<file path="src/rtl/round_key_xor_stage.sv">
// Round-key addition: XORs each accepted state block with a key selected by its round index.
// Latency 1 cycle; the one-deep output register stalls in_ready while a result is held and out_ready is low.
module round_key_xor_stage #(
    parameter int DATA_W   = 128,
    parameter int NUM_KEYS = 15,
    parameter int IDX_W    = (NUM_KEYS > 1) ? $clog2(NUM_KEYS) : 1
) (
    input  logic              clk,
    input  logic              rst_n,
    input  logic              key_wr_en,
    input  logic [IDX_W-1:0]  key_wr_idx,
    input  logic [DATA_W-1:0] key_wr_data,
    input  logic              key_clear,
    input  logic              in_valid,
    output logic              in_ready,
    input  logic [DATA_W-1:0] in_data,
    input  logic [IDX_W-1:0]  in_idx,
    output logic              out_valid,
    input  logic              out_ready,
    output logic [DATA_W-1:0] out_data,
    output logic [IDX_W-1:0]  out_idx,
    output logic              out_err,
    output logic [7:0]        err_count
);

    logic [DATA_W-1:0]   key_mem [NUM_KEYS];
    logic [NUM_KEYS-1:0] loaded;

    logic              accept;
    logic              wr_ok;
    logic              idx_ok;
    logic              hit;
    logic [DATA_W-1:0] sel_key;

    assign in_ready = !out_valid || out_ready;
    assign accept   = in_valid && in_ready;
    assign wr_ok    = key_wr_en && (32'(key_wr_idx) < 32'(NUM_KEYS));
    assign idx_ok   = 32'(in_idx) < 32'(NUM_KEYS);

    // Table is read combinationally here, so a same-cycle write only lands after this block is captured.
    always_comb begin
        sel_key = '0;
        hit     = 1'b0;
        if (idx_ok) begin
            sel_key = key_mem[in_idx];
            hit     = loaded[in_idx];
        end
    end

    always_ff @(posedge clk) begin
        if (!rst_n) begin
            for (int i = 0; i < NUM_KEYS; i++) begin
                key_mem[i] <= '0;
            end
            loaded <= '0;
        end else begin
            if (key_clear) begin
                loaded <= '0;
            end
            // Placed after the clear so a write to the same entry keeps it loaded.
            if (wr_ok) begin
                key_mem[key_wr_idx] <= key_wr_data;
                loaded[key_wr_idx]  <= 1'b1;
            end
        end
    end

    always_ff @(posedge clk) begin
        if (!rst_n) begin
            out_valid <= 1'b0;
            out_data  <= '0;
            out_idx   <= '0;
            out_err   <= 1'b0;
            err_count <= '0;
        end else if (accept) begin
            out_valid <= 1'b1;
            out_idx   <= in_idx;
            out_err   <= !hit;
            out_data  <= hit ? (in_data ^ sel_key) : in_data;
            if (!hit && (err_count != 8'hFF)) begin
                err_count <= err_count + 8'd1;
            end
        end else if (out_ready) begin
            out_valid <= 1'b0;
        end
    end

endmodule

</file>
<file path="config.mk">
export PLATFORM = ihp-sg13g2
export DESIGN_NAME = round_key_xor_stage
export DESIGN_NICKNAME = d
export VERILOG_FILES = /design/src/rtl/round_key_xor_stage.sv
export SDC_FILE = /design/constraint.sdc
export NUM_CORES = 2
export LEC_CHECK = 0
export BUFFER_PORTS_ARGS = -buffer_cell sg13g2_buf_1
export CAP_MARGIN = 20
export CORE_ASPECT_RATIO = 0.75
export CORE_MARGIN = 20
export CORE_UTILIZATION = 55
export DETAILED_ROUTE_END_ITERATION = 8
export GPL_ROUTABILITY_DRIVEN = 0
export HOLD_SLACK_MARGIN = 0.06
export PLACE_DENSITY = 0.79
export SLEW_MARGIN = 20
export SYNTH_ARGS = -nofsm -noshare
export SYNTH_HDL_FRONTEND = slang
export SYNTH_SLANG_ARGS = --single-unit
export TNS_END_PERCENT = 10
</file>
<file path="constraint.sdc">
create_clock -name clk -period 3.1 [get_ports clk]
set_clock_uncertainty 0.2 [all_clocks]
set_input_delay 0.31 -clock clk [delete_from_list [all_inputs] [get_ports clk]]
set_output_delay 0.31 -clock clk [all_outputs]
set_load 0.01 [all_outputs]
</file>
# == Word level (Yosys, flattened, before mapping) ==
# Memories as Yosys holds them, arrays and structs flattened.
# Index checks and enable logic that the tools add are counted.
# W data, S select, Z words.
# word_totals
reg_bits,157
ramBits,1920
out_inout_bits,143
elab_cells,45
n_memories,1
# classes
addsub,1
magnitude_cmp,5
eq_ne,1
n_mux,19
bitwise_logic,2
reduce_logical,10
# memory_table
name,words,word_bits,read_ports,rd_clocked_by_memory_dff,wr,line,rtl
key_mem,15,128,1,0,15,26,logic [DATA_W-1:0] key_mem [NUM_KEYS];
# ops
operator,count
$mux W128,3
$reduce_or A128 Y1,1
$xor A128 B128 Y128,1
$mux W15,3
$or A15 B15 Y15,1
$lt A4 B5 Y1 const B,2
$mux W1,10
$add A8 B1 Y8 const B,1
$lt A4 B4 Y1 const B,2
$ne A8 B8 Y1 const B,1
$bmux W1 S4,1
$demux W1 S4,1
$ge A4 B1 Y1 const B,1
$logic_and A1 B1 Y1,4
$mux W4,1
$logic_not A1 Y1,2
$reduce_and A2 Y1,1
$reduce_bool A2 Y1,1
$logic_or A1 B1 Y1,1

# == Longest topological paths before layout ==
# depth
ltp_word,7
depth_mapped,11
mapped_depth_nobuf,6

# == Worst setup path after synthesis ==
# OpenSTA, ideal clock, no wires.
# synth_path
path_kind,input to register
from,in in_idx[0]
to,reg out_data[43]
setup_ns,0.124
arrival_time_ns,1.356
required_time_ns,2.776
setup_slack_ns,1.420
path_stages,11
n_path_buf,5
path_cell_list,buf_8 -> buf_16 -> mux4_1 -> o21ai_1 -> o21ai_1 -> buf_4 -> buf_16 -> buf_16 -> nand4_1 -> xor2_1 -> a21oi_1
# synth_via
elab_chain_len,4
elab_cells_between_ends,8
cone_classes,order compare: 1; mux: 5; bitwise: 1; memory: 1
# synth_rtl
element,line,rtl
start: declaration,17,"input logic [IDX_W-1:0] in_idx,"
$mem_v2 Z15 W128 (tied with other cells),n/a,
$mux W128 or $mux W1 (tied branches),"44, 46",
$xor A128 B128 Y128 or $mux W1 (tied branches),"79, 44",
$mux W128 (*),79,out_data <= hit ? (in_data ^ sel_key) : in_data;
end signal: assignment,79,
end: declaration,20,"output logic [DATA_W-1:0] out_data,"
# Every way passes the cells marked *; elsewhere a longest branch is shown, timed or not. The select of a mux whose other input is x is not followed.
# A chain may end at the register's enable or synchronous reset.

# == Worst setup path after layout ==
# layout_path
from,in in_idx[2]
to,reg out_data[44]
# The elaborated chain is that of the path after synthesis.

==> out/results.tsv <==
metric	value	unit
ios	413	
post-route-util	0.6762	
dr.pass1.iters	5	
synth_top_area_cell	dfrbpq_1	
tap_cells	0	
slew_headroom	0.4482	
ys_top_cells_by_area	dfrbpq_1 (59%), a22oi_1 (13%), inv_1 (6.2%)	
cts_setup_buffers	0	
hpwl	319600	um
fin_setup_tns	0	ns
hp-class	flip-flop to flip-flop	
area_growth	22.11	%
sw_frac_of_total	0.1643	
die_h	526.9	um
path_max_fanout	8	
avgSynthCellArea	19.28	um^2
rows	128	
hold_viol_final	0	
cts_resized	0	
dp.cells	11840	
insertion_delay	0.46	ns
finalSetupViolations	0	
arrival	2.95	ns
synth-seq-cells	2077	
yosys-top-cells-count	dfrbpq_1 (2077), a22oi_1 (2022), inv_1 (1976)	
drv_fanout	1	
nets	12710	
viasPerCell	6.396	
fp.coreArea	314000	um^2
synth.distinct_cells	32	
worstMarginPinSlew	1.383	ns
path_class	primary input to flip-flop	
clkTransAtPathRegs	0.03	ns
period_minus_slack	2.832	ns
p_per_area	308.4	nW/um^2
worst_hold_slack	0.09886	ns
cts_buffer_depth	4	
dieArea	363200	um^2
end_kind	flip-flop	
synth.most_common_cell	dfrbpq_1	
intPower	54.72	mW
grt_pass1_wl	628800	um
syn_area	173900	um^2
dieWidth	689.2	um
fmax	0.3530	GHz
fin_area	212300	um^2
cellLeakagePower	7883	nW
htree_levels	6	
yosysSeqAreaShare	0.5855	
synth_top_area_frac	0.5855	
port_buffers	412	
violations	max-fanout violations	
cts_made_buffers	341	
initial_utilization	0.5537	
syn_inst	9019	
p_seq_frac	0.566	
grt_max_degree	17	
rsz0062_at_grt	false	
dr_total_vias	79680	
combPwrFrac	0.052	
grt_usage	0.1449	
ant_nets	0	
grt_pass1_vias	79630	
cts_tree	built	
clock_power_share	0.382	
drv_slew	0	
synth_ff_type	dfrbpq_1	
antenna_found_initial	12	
placed_cell_area	192000	um^2
avgRoutedWirePerCell	34.14	um
status	complete, but fails checks	
cp_data_required_time	3.22	ns
drv_cap	0	
synth_warnings	2	
power.switching	10.76	mW
cts-root-buf	buf_16	
drt_iter0_markers	6333	
cp-start-kind	primary input	
post-route-drc-count	0	
vdd_drop_max	13.49	mV
drive_gt1_frac	0.04713	
cts_num_sinks	2077	
postRouteWirelength	425300	um
postCtsHoldBufs	261	
overflow	0	
fin_crit_sh	0.9137	
instances_no_fill	12460	
-- state kept, by name, indices dropped and copies added (netlist names) --
register and count:
out_idx 4, err_count 8, out_data 128, out_err 1, out_valid 1, loaded 15, key_mem 1920
-- routing by layer --
metal / part of all wire / wire length, um / vias up / global-route usage
Metal1: - / - / 37940 / -
Metal2: 0.48 / 204100 / 37560 / 0.3417
Metal3: 0.45 / 190200 / 4073 / 0.2363
Metal4: 0.070 / 29950 / 112 / 0.01122
Metal5: 0.0022 / 946 / - / 0.0002122
-- layout make-up --
type / instances / area [um^2]
sequential: 2077 / 101800
fill: 13430 / 101700
multi-input combinational: 3933 / 50510
timing repair buffer: 2036 / 18170
clock buffer: 354 / 16040
tie: 2077 / 15070
inverter: 1977 / 10760
antenna: 3 / 16.33
-- per-stage QoR --
stage	total power, mW	setup WS (ns)
after floorplan	39.38	1.420
after global placement	40.28	0.1240
after detailed placement	40.36	0.06865
after CTS	65.18	0.3611
after global routing	66.60	0.2097
final	65.48	0.2675
-- critical path, stage by stage --
cell,delay (ns)
dlygate4sd3_1,0.41
buf_1,0.15
buf_1,0.19
buf_1,0.21
nor2b_1,0.22
buf_2,0.21
buf_1,0.23
buf_1,0.24
nand2b_1,0.10
nand4_1,0.08
xor2_1,0.12
a21oi_1,0.07
dlygate4sd3_1,0.39
-- final timing paths --
kind	depth (start not counted)	start	slack (ns)	endpoint
max reg2reg	10	loaded[12]	0.92	out_data[44]
max	13	in_idx[2]	0.27	out_data[44]
min reg2reg	2	key_mem[7][1]	0.1	key_mem[7][1]
min	2	key_mem[7][1]	0.1	key_mem[7][1]
-- cell families after synthesis --
group | count (synthesis) | synth area share
buffers and inverters | 3008 | 0.1243
AO/OA/AOI/OAI | 2828 | 0.1751
flip-flops | 2077 | 0.5855
AND/OR/NAND/NOR | 531 | 0.02824
multiplexers | 441 | 0.07578
XOR/XNOR | 133 | 0.01111
other | 1 | 0.00004176
-- power by group through the flow --
stage | clock network (mW) | registers, mW | logic (mW)
floorplan | 0 | 37.3 | 2.08
global placement | 0 | 37.3 | 2.98
detailed placement | 0 | 37.3 | 3.04
CTS | 24.8 | 37.0 | 3.29
global route | 25.8 | 37.1 | 3.69
finish | 25.0 | 37.1 | 3.42
-- cells in the final DEF (no fill, tap or decap), drive strengths merged, types with 182 or more instances in the layout --
| master | n |
|---|---|
| mux4 | 259 |
| dfrbpq | 2077 |
| a221oi | 206 |
| inv | 1977 |
| tiehi | 2077 |
| nand2b | 362 |
| a22oi | 2022 |
| buf | 2128 |
| o21ai | 436 |
| dlygate4sd3 | 262 |
| mux2 | 182 |
(Power assumes the default switching activity.)
